--- config.mk ---
export PLATFORM = asap7
export DESIGN_NAME = cory_s2s_arb
export DESIGN_NICKNAME = d
export VERILOG_FILES = /design/src/rtl/cory_s2s_arb_pkg.sv /design/src/rtl/cory_rr_pick.sv /design/src/rtl/cory_s2s_arb.sv
export SDC_FILE = /design/constraint.sdc
export NUM_CORES = 1
export LEC_CHECK = 0
export ABC_CLOCK_PERIOD_IN_PS = 510
export BUFFER_PORTS_ARGS = -buffer_cell BUFx2_ASAP7_75t_R
export CAP_MARGIN = 20
export CORE_MARGIN = 2
export CORE_UTILIZATION = 29
export CORNER = WC
export DETAILED_ROUTE_END_ITERATION = 16
export HOLD_SLACK_MARGIN = 8.0
export PLACE_DENSITY = 0.68
export SLEW_MARGIN = 20
export SYNTH_ARGS = -nofsm -noshare
export SYNTH_HDL_FRONTEND = slang
export SYNTH_SLANG_ARGS = --single-unit
--- constraint.sdc ---
# times in ps, capacitances in fF
create_clock -name clk -period 510 [get_ports clk]
set_input_delay 51 -clock clk [delete_from_list [all_inputs] [get_ports clk]]
set_output_delay 51 -clock clk [all_outputs]
set_load 1 [all_outputs]
--- src/rtl/cory_s2s_arb_pkg.sv ---
// Shared types and helpers for the cory stream arbiters.
package cory_s2s_arb_pkg;

  typedef enum logic {
    ARB_IDLE = 1'b0,
    ARB_LOCK = 1'b1
  } arb_state_e;

  // ceil(log2(n)), never below 1 so a 2-way arbiter still gets a 1-bit id
  function automatic int f_log2(input int n);
    int r;
    r = 1;
    while ((1 << r) < n) r++;
    return r;
  endfunction

endpackage

--- src/rtl/cory_rr_pick.sv ---
// Rotating priority encoder: first asserted req at or after (ptr+1) mod K.
module cory_rr_pick
  import cory_s2s_arb_pkg::*;
#(
  parameter  int K = 4,
  localparam int W = f_log2(K)
) (
  input  logic [K-1:0] req,
  input  logic [W-1:0] ptr,
  output logic         any,
  output logic [W-1:0] idx
);

  always_comb begin
    logic [W-1:0] c;
    any = 1'b0;
    idx = '0;
    c   = ptr;
    // walk K candidates with an explicit wrap so indices >= K never appear
    for (int i = 0; i < K; i++) begin
      c = (c == W'(K - 1)) ? '0 : c + W'(1);
      if (!any && req[c]) begin
        any = 1'b1;
        idx = c;
      end
    end
  end

endmodule

--- src/rtl/cory_s2s_arb.sv ---
// Round-robin packet arbiter: K valid/ready masters share one converter input,
// grant held from first offer until the winner's last beat is accepted.
module cory_s2s_arb
  import cory_s2s_arb_pkg::*;
#(
  parameter  int K = 4,
  parameter  int A = 64,
  localparam int W = f_log2(K)
) (
  input  logic           clk,
  input  logic           reset_n,
  input  logic [K-1:0]   i_v,
  input  logic [K*A-1:0] i_d,
  input  logic [K-1:0]   i_l,
  output logic [K-1:0]   o_r,
  output logic           o_v,
  output logic [A-1:0]   o_d,
  output logic           o_l,
  output logic [W-1:0]   o_id,
  input  logic           i_r
);

  arb_state_e          state, state_nxt;
  logic [W-1:0]        r_gnt, r_ptr, pick_idx, gnt;
  logic                pick_any, gnt_v, gnt_l, fire_last, lock_en;
  logic [K-1:0][A-1:0] d_arr;

  assign d_arr = i_d;

  cory_rr_pick #(.K(K)) u_pick (
    .req (i_v),
    .ptr (r_ptr),
    .any (pick_any),
    .idx (pick_idx)
  );

  // IDLE arbitrates combinationally, so back-to-back packets have no bubble
  assign gnt       = (state == ARB_IDLE) ? pick_idx : r_gnt;
  assign gnt_v     = (state == ARB_IDLE) ? pick_any : i_v[gnt];
  assign gnt_l     = i_l[gnt];
  assign fire_last = gnt_v & i_r & gnt_l;
  // lock on offer, not accept, so o_d stays stable under back-pressure
  assign lock_en   = (state == ARB_IDLE) & pick_any & ~fire_last;

  always_ff @(posedge clk or negedge reset_n) begin
    if (!reset_n) state <= ARB_IDLE;
    else          state <= state_nxt;
  end

  always_comb begin
    state_nxt = state;
    case (state)
      ARB_IDLE: if (lock_en)   state_nxt = ARB_LOCK;
      ARB_LOCK: if (fire_last) state_nxt = ARB_IDLE;
      default:                 state_nxt = ARB_IDLE;
    endcase
  end

  always_ff @(posedge clk or negedge reset_n) begin
    if (!reset_n) begin
      r_gnt <= '0;
      r_ptr <= W'(K - 1);
    end else begin
      if (lock_en)   r_gnt <= pick_idx;
      if (fire_last) r_ptr <= gnt;
    end
  end

  // outputs forced quiet while reset is low, independent of the clock
  always_comb begin
    o_v  = 1'b0;
    o_d  = '0;
    o_l  = 1'b0;
    o_id = '0;
    o_r  = '0;
    if (reset_n) begin
      o_v      = gnt_v;
      o_d      = d_arr[gnt];
      o_l      = gnt_l;
      o_id     = gnt;
      o_r[gnt] = i_r;
    end
  end

endmodule

# ---- After elaboration in Yosys (flattened, before gate mapping)
# Index checks and enable logic that the tools add are counted.
dict set report word_totals {
  ff_bits 5
  latchBits 0
  mem_bits_rw 0
  romBits 0
  inputBits 267
  output_inout_bits 72
  word_cells 69
  mem_count 0
}
dict set report op_classes {
  addsub 4
  mul 0
  div 0
  magnitude_cmp 6
  eq_ne 4
  shift 0
  mux 38
  n_bitwise 7
  reduce_logical 7
}
# op count
set op_table {}
lappend op_table {{$bmux W64 S2} 1}
lappend op_table {{$mux W64} 2}
lappend op_table {{$mux W2} 10}
lappend op_table {{$mux W1} 16}
lappend op_table {{$lt A2 B3 Y1 const B} 5}
lappend op_table {{$bmux W1 S2} 6}
lappend op_table {{$add A2 B1 Y2 const B} 4}
lappend op_table {{$eq A2 B2 Y1 const B} 4}
lappend op_table {{$and A1 B1 Y1} 4}
lappend op_table {{$and A4 B4 Y4} 1}
lappend op_table {{$logic_and A1 B1 Y1} 4}
lappend op_table {{$mux W4} 1}
lappend op_table {{$logic_not A1 Y1} 3}
lappend op_table {{$demux W1 S2} 1}
lappend op_table {{$ge A2 B1 Y1 const B} 1}
lappend op_table {{$not A1 Y1} 2}
lappend op_table {{$pmux W1 S2} 1}

# ---- Depth between registers and ports, before layout
# Gate-level depths: netlist of the first run.
dict set report depth {
  word_depth 24
  ltp_mapped 9
  mapped_depth_nobuf 8
}

# ---- Modules after synthesis
# Synthesis of the first run repeated with hierarchy kept, for this count alone.
dict set report unflattened {
  hier_cells 451
  area_unflattened_um2 44.002
}
# mod instances cells_each area_per_inst_um2
set by_module_without_submodules {}
lappend by_module_without_submodules {cory_s2s_arb 1 436 42.617}
lappend by_module_without_submodules {cory_rr_pick 1 15 1.385}

# ---- Worst setup path after synthesis of the first run
# OpenSTA, ideal clock, no wires.
dict set report synth_path {
  path_type {reg-to-reg}
  from {reg r_ptr[1]}
  to {reg r_ptr[1]}
  setup_time_ps 34.2
  arrival_time_ps 471.9
  t_required_ps 475.8
  setup_slack_ps 3.9
  path_stages_with_launch 9
  period_less_slack_ps 506.1
  cell_sequence {DFFASRHQNx1 -> AO21x1 -> OA211x2 -> AO21x1 -> OA21x2 -> AO32x1 -> OR4x1 -> NAND2x1 -> OA21x2}
}
dict set report synth_via {
  elab_chain_len 20
}
# item line_no
set synth_lines {}
lappend synth_lines {{from (decl)} cory_s2s_arb.sv:24} ;# logic [W-1:0] r_gnt, r_ptr, pick_idx, gnt;
lappend synth_lines {{from (signal assigned)} cory_s2s_arb.sv:62} ;# r_ptr <= W'(K - 1);
lappend synth_lines {{from (signal assigned)} cory_s2s_arb.sv:65} ;# if (fire_last) r_ptr <= gnt;
lappend synth_lines {{$add A2 B1 Y2 or $eq A2 B2 Y1 (tied branches)} cory_rr_pick.sv:21} ;# c = (c == W'(K - 1)) ? '0 : c + W'(1);
lappend synth_lines {{$mux W2 *} cory_rr_pick.sv:21}
lappend synth_lines {{branches (longest 18 deep; another with $add A2 B1 Y2)} -}
# Mark *: on every way between the ends. The select of a mux whose other input is x is not followed.
# A chain may end at the register's enable or synchronous reset.

# ---- Worst setup path in the final report of the first run
dict set report layout_path {
  from {reg r_ptr[1]}
  to {out o_d[61]}
}
dict set report layout_via {
  elab_chain_len 18
}
# item line_no
set layout_lines {}
lappend layout_lines {{$add A2 B1 Y2 or $eq A2 B2 Y1 (tied branches)} cory_rr_pick.sv:21}
lappend layout_lines {{$mux W2 *} cory_rr_pick.sv:21}
lappend layout_lines {{branches (longest 11 deep; another with $add A2 B1 Y2)} -}
lappend layout_lines {{$mux W2 *} cory_rr_pick.sv:22} ;# if (!any && req[c]) begin
lappend layout_lines {{$mux W2 *} cory_s2s_arb.sv:38} ;# assign gnt = (state == ARB_IDLE) ? pick_idx : r_gnt;
lappend layout_lines {{$bmux W64 S2 *} cory_s2s_arb.sv:78} ;# o_d = d_arr[gnt];
lappend layout_lines {{$mux W64 (implied by the code) *} cory_s2s_arb.sv:78}
lappend layout_lines {{$mux W64 *} cory_s2s_arb.sv:76} ;# if (reset_n) begin
lappend layout_lines {{to (decl)} cory_s2s_arb.sv:17} ;# output logic [A-1:0] o_d,
# Marks and branches as above.

==> results of run 1 <==
[worst register-to-register path, delay by kind of cell (launching register included)]
family,cells,stage delay (ps)
AOI/OAI and AO/OA,5,230
buffers and inverters,2,60
DFF,1,98
and+or+nand+nor,2,100
[cells in the final DEF (no fill, tap or decap), types with 3 or more instances in the layout]
| cell | synthesis | final |
|---|---|---|
| AO22x1 | 64 | 64 |
| BUFx2 | 56 | 330 |
| BUFx3 | 1 | 29 |
| OA211x2 | 4 | 4 |
| NAND2x1 | 5 | 3 |
| INVx1 | 11 | 10 |
| BUFx12f | 0 | 12 |
| NOR2x1 | 6 | 6 |
| DFFASRHQNx1 | 5 | 5 |
| TIEHIx1 | 1 | 5 |
| OA21x2 | 4 | 4 |
| AND3x1 | 133 | 133 |
| BUFx4 | 0 | 3 |
| AO21x1 | 135 | 134 |
[repair_timing]
item | 4_1_cts | 5_1_grt
endpoints found under the setup margin | 69 | 72
pin swaps | 16 | 8
resized for setup | 66 | 4
hold buffers | 1 | 0
hold endpoints to repair | 5 | 0
cloned | 5 | 0
setup buffers | 5 | 0
[per-stage QoR]
step | total power [µW] | setup TNS (ps) | hold WS [ps] | utilization | instances
global route | 723 | -3710 | 13.5 | 0.507 | 860
global placement | 597 | 0 | 55.5 | 0.479 | 845
CTS | 689 | -2462 | 12.4 | 0.505 | 860
floorplan | 447 | 0 | 8.16 | - | 449
detailed placement | 605 | -43.6 | 56.6 | 0.479 | 845
finish | 695 | -3010 | 12.7 | 0.507 | 860
[synth_stat cells (all sizes together) (3+ instances only)]
master     count
AO22          64
AO21         136
NOR2           6
DFFASRHQN      5
OA21           4
AND2           3
BUF           58
NAND2          5
INV           11
OA211          4
AND3         133
[sequential cells by signal (all words and copies together), names as in the netlist]
register and flops:
r_gnt 2, r_ptr 2, state 1
[final timing paths]
kind / start / end / slack (ps) / depth (start not counted)
worst max-delay path: r_ptr[1] / o_d[61] / -54 / 8
worst min-delay path: reset_n / r_gnt[0] / 13 / 2
worst max register to register: r_ptr[1] / r_ptr[1] / -6 / 9
worst min register to register: r_gnt[1] / r_gnt[1] / 118 / 2
max in group asynchronous: reset_n / r_ptr[0] / 451 / 2
min in group clk: i_v[2] / r_gnt[0] / 65 / 5
[cells by family (layout without fill, tap and decap cells)]
| group | count (synthesis) | after routing |
|---|---|---|
| other | 1 | 5 |
| AO/OA/AOI/OAI | 216 | 216 |
| buffers and inverters | 69 | 392 |
| flip-flops | 5 | 5 |
| AND/OR/NAND/NOR | 154 | 154 |
[metal layers]
layer | vias up | share of wire | GRT usage
M1 | 2343 | - | -
M2 | 3031 | 0.31 | 0.186
M3 | 667 | 0.39 | 0.168
M4 | 212 | 0.16 | 0.0624
M5 | 0 | 0.14 | 0.0791
M6 | 0 | 0 | 0
M7 | - | 0 | 0
[final cells by class]
cell class / count / area (µm²)
clock buffer: 4 / 0.379
fill: 801 / 70.6
inverter: 11 / 0.496
multi-input combinational: 370 / 36.1
sequential: 5 / 1.90
tap: 88 / 2.57
tie: 5 / 0.219
timing repair buffer: 377 / 30.8
[power by group through the flow]
stage / combinational, µW / sequential (µW) / clock (µW)
final: 661 / 20.8 / 13.2
after global routing: 689 / 21.1 / 13.6
after detailed placement: 583 / 21.4 / 0
after CTS: 656 / 20.3 / 13.2
after floorplan: 426 / 21.6 / 0
after global placement: 576 / 21.3 / 0
==> flow_summary_export.csv, run 1 <==
group,metric,value,unit
status,status,"complete, but fails checks",
status,violations,"setup timing",
clock_network,numCtsBuffers,3,
synth,synthAdderAreaFrac,0,
timing,slew-limit-headroom,0.513,
timing,slew_violations,0,
synth,synth_flop_cell,"DFFASRHQNx1",
synth,yosys.area.top_type_share,0.277,
place,place_area,68.5,µm²
pwr,switchingPower,291,µW
synth,synth_top_area_cell,"AO21x1",
die,dieArea,260,µm²
synth,synthesis.area,42.6,µm²
place,dpl.hpwl,1.90,mm
clock_network,cts.sinks,5,
global_route,overflow,0,
detailed_routing,post_drt_wl_per_cell,2.73,µm
timing,max_freq,1770,MHz
die,num_rows,44,
critical_path,worst-path-max-fanout,74,
global_route,grt_pass1_wl,3.34,mm
synth,synth_comb_area_leader,"compound AO/OA/AOI/OAI gates",
layout,fin_area,72.5,µm²
global_route,grt_usage,0.0994,
clock_network,cts_root_buf,"BUFx4",
die,chipWidth,16.1,µm
global_route,grt_max_degree,84,
critical_path,cp-end-kind,"output port",
critical_path,cp_num_buf_inv,3,
critical_path,cp-start-kind,"register",
timing,final.min_clock_period,564,ps
timing,fin_skew,1.40,ps
place,gp_congestion,0.636,
synth,synth-warning-count,1,
pwr,pwr-share-clk,0.019,
pwr,powerDensity,9580,nW/µm²
pwr,p_leak,0.896,µW
detailed_routing,drc_errors,0,
timing,hold_viol,0,
synth,avgSynthCellArea,0.0957,µm²
synth,ys_seq_area_frac,0.0445,
clock_network,cts.clk_slew.worst_paths,17,ps
critical_path,cp.arrival,513,ps
layout,nNetsFinal,1040,
critical_path,slowest_delay,98,ps
detailed_routing,wirelength,2.35,mm
die,die_y,16.1,µm
detailed_routing,ant_nets,0,
clock_network,htree_levels,1,
layout,final_layout_size_suffix_gt1_frac,0.517,
synth,synthArstFlopShare,1.00,
pwr,switching_share,0.420,
clock_network,clock_latency,64,ps
detailed_routing,wl_m3,924,µm
run,cap_violations,0,
detailed_routing,m4_length,372,µm
critical_path,worstPathRequired,459,ps
critical_path,worstSetupPathType,"register to output port",
synth,ys_seq_elements,5,
clock_network,clockBufferDepth,2,
synth,yosys.area_share.simple,0.320,
synth,yosys-top-cells-area,"AO21x1 (28%), AND3x1 (27%), AO22x1 (20%)",
layout,syn_to_final_growth,70.2,%
die,core_area,143,µm²
pwr,power_frac_seq,0.030,
place,io_buffers,338,
detailed_routing,m2_length,716,µm
layout,diodes,0,
synth,synth_compound_area_frac,0.522,
timing,finalCritPeriodShare,1.11,
critical_path,critPathTopFamily,"compound AO/OA/AOI/OAI gates",
global_route,grt_pass1_vias,5726,
detailed_routing,firstDrtPassIters,4,
synth,synthXorXnorAreaFrac,0,
pwr,ir_drop,3.83,mV
timing,setup_viol,71,
detailed_routing,via_per_inst,7.27,
hold_path,hold_path.class,"input port to async pin",
timing,layout_setup_ws,-53.7,ps
timing,worst_slew_pin_slew,156,ps
pwr,comb_power_share,0.951,
die,start_util,0.298,
clock_network,cts_tree,"done",
detailed_routing,drtIter0Drc,210,
timing,rsz0062_at_grt,"yes",
critical_path,worstPathCellList,"INVx1, AO221x1, AO21x2, BUFx12f, AND3x1, AO21x1, AO22x1, BUFx3",
synth,syn_inst,445,
place,pre_cts_ws,-5.17,ps
pwr,p_int,402,µW
die,ios,339,
synth,yosysUniqueCellTypes,25,
critical_path,worst_path_max_delay_cell,"DFFASRHQNx1",
detailed_routing,via_count,6253,
Power figures use the tool's default switching activity.
==> inputs of run 2 (changes only) <==
- CORE_UTILIZATION: 29 -> 35
- PLACE_DENSITY: 0.68 -> 0.8
==> run 2 against run 1 <==
Against the previous run:
- the run still ends with setup timing unresolved
- combinational power barely moved
- sequential cell count unchanged
- utilization is 11 points higher
- register-to-register slack worse by 12 ps
- worst setup slack worse by 8.2 ps
- maximum frequency is 1.4% lower
- hold slack worse by 1.1 ps
- clock skew is 0.18 ps lower
==> flow_summary_export.csv, run 2 (synthesized netlist as in run 1, its figures left out) <==
group,metric,value,unit
layout,diodes,0,
timing,setup_viol,74,
critical_path,cp-start-kind,"register",
run,cap_violations,0,
detailed_routing,wl_m3,971,µm
timing,hold_viol,0,
critical_path,worstSetupPathType,"register to output port",
die,chipWidth,15.0,µm
die,num_rows,40,
critical_path,worstPathCellList,"INVx1, AO221x1, AO21x2, NAND2x2, BUFx10, AO21x1, AO22x1, BUFx3",
layout,nNetsFinal,1044,
timing,slew-limit-headroom,0.563,
clock_network,clockBufferDepth,2,
layout,fillCellCount,689,
timing,rsz0062_at_grt,"yes",
clock_network,numCtsBuffers,3,
detailed_routing,post_drt_wl_per_cell,2.83,µm
clock_network,cts.sinks,5,
detailed_routing,wirelength,2.42,mm
layout,top_regs,"r_gnt: 2 flops, r_ptr: 2 flops, state: 1 flops",
critical_path,worst-path-max-fanout,56,
critical_path,worst_path_max_delay_cell,"DFFASRHQNx1",
place,pre_cts_ws,-5.88,ps
global_route,grt_pass1_wl,3.40,mm
global_route,grt_pass1_vias,5830,
detailed_routing,firstDrtPassIters,4,
status,violations,"setup timing",
timing,fin_skew,1.23,ps
detailed_routing,m4_length,431,µm
pwr,ir_drop,4.94,mV
detailed_routing,m2_length,681,µm
detailed_routing,via_per_inst,7.59,
critical_path,cp.arrival,521,ps
timing,slew_violations,0,
detailed_routing,drc_errors,0,
timing,max_freq,1750,MHz
timing,finalCritPeriodShare,1.12,
global_route,overflow,0,
die,start_util,0.360,
clock_network,cts_tree,"done",
clock_network,cts.clk_slew.worst_paths,17,ps
critical_path,rrSetupSlack,-18,ps
place,dpl.cell_count,840,
clock_network,clock_latency,64,ps
timing,timing.hold.ws,11.6,ps
detailed_routing,ant_nets,0,
pwr,p_leak,0.923,µW
die,die_y,15.0,µm
clock_network,htree_levels,1,
die,ios,339,
place,gp_congestion,0.579,
layout,multiInputGateArea,36.1,µm²
place,dpl.hpwl,1.95,mm
critical_path,cp-end-kind,"output port",
layout,final_common_cell,"BUFx2",
layout,regArea,1.90,µm²
critical_path,r2r-start,"r_ptr[1]",
clock_network,cts_root_buf,"BUFx4",
die,core_area,118,µm²
layout,layout_common_cells,"BUFx2 (311), AO21x1 (134), AND3x1 (133), AO22x1 (61), BUFx3 (49)",
detailed_routing,via_count,6500,
global_route,grt_max_degree,74,
timing,layout_setup_ws,-61.9,ps
layout,syn_to_final_growth,71.2,%
critical_path,worstPathRequired,459,ps
status,status,"complete, but fails checks",
critical_path,reg2reg_to,"r_ptr[1]",
layout,final_layout_size_suffix_gt1_frac,0.521,
pwr,powerDensity,9540,nW/µm²
timing,worst_slew_pin_slew,140,ps
place,io_buffers,338,
pwr,power,696,µW
timing,final.min_clock_period,572,ps
die,dieArea,226,µm²
hold_path,hold_path.class,"input port to async pin",
detailed_routing,drtIter0Drc,255,
layout,stdcell_count,856,
critical_path,ff2ff_path_depth,10,
timing,tns,-3654,ps
critical_path,slowest_delay,103,ps
global_route,grt_usage,0.117,
==> run 2: final cells by class <==
type                    instances  area share
multi-input cells             370       0.495
well taps                      80      0.0320
inverters                      11     0.00660
flip-flops and latches          5      0.0260
clock buffers                   4     0.00520
tie cells                       5     0.00300
repair buffers                381       0.432
==> run 2: per-layer routing <==
layer	part of all wire	up-vias	global-route usage
M7	0	-	0
M6	0	2	0
M5	0.14	4	0.0890
M4	0.18	243	0.0648
M3	0.40	787	0.200
M2	0.28	3113	0.231
M1	-	2351	-
==> run 2: metrics by stage <==
stage | instance area (µm²) | util
floorplan | 42.7 | -
global placement | 68.6 | 0.579
detailed placement | 68.6 | 0.579
CTS | 71.9 | 0.607
global route | 72.9 | 0.616
finish | 72.9 | 0.616
==> run 2: worst max path at each step <==
stage                         from  endpoint  slack [ps]  cells after the start
after floorplan           r_ptr[1]  r_ptr[1]           4                      8
after global placement    r_ptr[0]    o_d[4]           1                      8
after detailed placement  r_ptr[1]    o_d[4]          -6                      9
after CTS                 r_ptr[1]   o_d[62]         -57                      9
after global routing      r_ptr[1]   o_d[12]         -73                      9
final                     r_ptr[1]   o_d[44]         -62                      8
==> run 2: power by group <==
group	internal, µW	switching (µW)	leakage [µW]	total, µW
sequential	16.3	4.59	0.0130	20.9
combinational	376	284	0.904	661
clock	9.67	3.83	0.00589	13.5
total	402	293	0.923	696
==> run 2: timing repair <==
action / in CTS / in global routing
setup buffers: 2 / 1
endpoints found under the setup margin: 71 / 75
pin swaps: 16 / 19
resized for setup: 64 / 25
gates cloned: 5 / 3
hold buffers: 1 / 0
endpoints found under the hold margin: 5 / 0
==> run 2: critical path: cells and delay by family, from the launching register on <==
family / cells / cell delay [ps]
AO/OA/AOI/OAI: 4 / 192
buffers and inverters: 3 / 105
AND/OR/NAND/NOR: 1 / 33
flip-flops: 1 / 103
==> inputs of run 3 (changes only) <==
- CELL_PAD_IN_SITES_DETAIL_PLACEMENT: not set -> 1
- CELL_PAD_IN_SITES_GLOBAL_PLACEMENT: not set -> 1
- CORE_UTILIZATION: 35 -> 23
- PLACE_DENSITY: 0.8 -> not set
- PLACE_DENSITY_LB_ADDON: not set -> 0.1
==> run 3 against run 2 <==
Against the previous run:
- the flow still finishes with violations (setup timing)
- clock power up 3%
- combinational power up 22%
- first-iteration DRC count down 55%
- non-clock buffer count up 34
- critical path type unchanged
==> flow_summary_export.csv, run 3 (synthesized netlist as in run 1, its figures left out) <==
group,metric,value,unit
timing,final.min_clock_period,565,ps
detailed_routing,via_per_inst,7.05,
detailed_routing,drc_errors,0,
critical_path,crit_end,"o_v",
place,pre_cts_ws,-0.388,ps
place,gp_congestion,0.566,
clock_network,htree_levels,1,
timing,rsz0062_at_grt,"yes",
layout,fin_area,80.9,µm²
detailed_routing,firstDrtPassIters,4,
run,cap_violations,0,
layout,nNetsFinal,1080,
pwr,powerDensity,10400,nW/µm²
timing,tns,-3525,ps
pwr,ir_drop,3.04,mV
global_route,grt_pass1_wl,3.75,mm
clock_network,clockBufferDepth,2,
critical_path,reg2reg_to,"r_ptr[1]",
die,ios,339,
critical_path,cp-end-kind,"output port",
die,dieArea,310,µm²
die,chipWidth,17.6,µm
detailed_routing,ant_nets,0,
critical_path,r2r-start,"r_ptr[0]",
place,io_buffers,338,
layout,layout_common_cells,"BUFx2 (285), AO21x1 (135), AND3x1 (132), BUFx3 (80), AO22x1 (33)",
global_route,grt_max_degree,46,
layout,final_util,0.453,
die,start_util,0.238,
critical_path,cp.arrival,514,ps
timing,slew_violations,0,
layout,final_layout_size_suffix_gt1_frac,0.579,
layout,final_common_cell,"BUFx2",
critical_path,worstSetupPathType,"register to output port",
clock_network,cts.clk_slew.worst_paths,18,ps
detailed_routing,wl_m3,1.03,mm
detailed_routing,via_count,6420,
timing,setup_viol,77,
global_route,busiest_layer,"M2",
timing,slew-limit-headroom,0.670,
detailed_routing,drtIter0Drc,116,
die,num_rows,49,
global_route,overflow,0,
place,dpl.hpwl,2.19,mm
timing,max_freq,1770,MHz
global_route,grtUsagem4,0.0720,
global_route,grt_usage,0.0973,
clock_network,clock_latency,65,ps
detailed_routing,m4_length,466,µm
critical_path,worstPathRequired,459,ps
die,die_y,17.6,µm
critical_path,cp-startpoint,"r_ptr[1]",
detailed_routing,wirelength,2.78,mm
detailed_routing,m2_length,918,µm
layout,top_regs,"r_gnt: 2 flops, r_ptr: 2 flops, state: 1 flops",
global_route,grt_pass1_vias,6240,
layout,syn_to_final_growth,90.0,%
critical_path,rrSetupSlack,-49,ps
place,place_area,70.8,µm²
global_route,grtUsagem3,0.158,
timing,worst_slew_pin_slew,106,ps
clock_network,cts_root_buf,"BUFx4",
critical_path,cp-start-kind,"register",
global_route,grtUsagem2,0.185,
hold_path,hold_path.class,"input port to async pin",
clock_network,numCtsBuffers,3,
timing,hold_viol,0,
layout,diodes,0,
clock_network,cts_tree,"done",
status,status,"complete, but fails checks",
layout,fillCellCount,1361,
status,violations,"setup timing",
pwr,p_leak,1.16,µW
clock_network,cts.sinks,5,
timing,timing.hold.ws,14.4,ps
critical_path,worst-path-max-fanout,5,
timing,finalCritPeriodShare,1.11,
detailed_routing,post_drt_wl_per_cell,3.05,µm
timing,layout_setup_ws,-55.3,ps
timing,fin_skew,1.81,ps
die,core_area,179,µm²
critical_path,ff2ff_path_depth,11,
-- run 3: worst min-delay path by stage --
| stage | end | slack, ps | depth (start not counted) |
|---|---|---|---|
| after floorplan | r_ptr[0] | 8 | 0 |
| after detailed placement | state | 55 | 1 |
| after global placement | state | 55 | 1 |
| after CTS | state | 10 | 2 |
| final | state | 14 | 2 |
| after global routing | state | 16 | 2 |
-- run 3: through the flow --
| stage | total power [µW] | cells |
|---|---|---|
| floorplan | 447 | 449 |
| global placement | 632 | 876 |
| detailed placement | 639 | 876 |
| CTS | 780 | 899 |
| global route | 876 | 910 |
| finish | 840 | 910 |
-- run 3: area by class of cell --
type | instances | area (µm²) | share of cell area
flip-flops and latches | 5 | 1.90 | 0.0234
tie cells | 5 | 0.219 | 0.00270
repair buffers | 415 | 38.2 | 0.472
well taps | 98 | 2.86 | 0.0353
clock buffers | 4 | 0.379 | 0.00469
inverters | 11 | 0.496 | 0.00613
multi-input cells | 372 | 36.9 | 0.456
-- run 3: what timing repair did --
item	CTS	global route
cloned	8	10
hold endpoints to repair	5	0
setup buffers	10	1
setup endpoints to repair	72	77
pin swaps	15	24
hold buffers	1	0
gates resized for setup	127	83
-- run 3: routing by layer --
metal  vias to the layer above  share of wire
M2                        3251           0.33
M5                           2           0.13
M4                         209           0.17
M6                           0              0
M1                        2425              -
M3                         533           0.37
M7                           -              0
-- run 3: power breakdown --
part,total [µW],leakage (µW),internal (µW),switching [µW]
Sequential,21.1,0.0130,16.3,4.72
Clock,13.9,0.00589,9.68,4.17
Combinational,805,1.14,483,321
-- run 3: critical path, cell delays in order, from the launching register on --
cell and delay (ps):
DFFASRHQNx1 101, INVx1 19, AO221x1 51, AO21x2 60, BUFx6f 45, AO21x1 35
OA211x2 57, BUFx3 31, NOR3x1 19, BUFx3 30
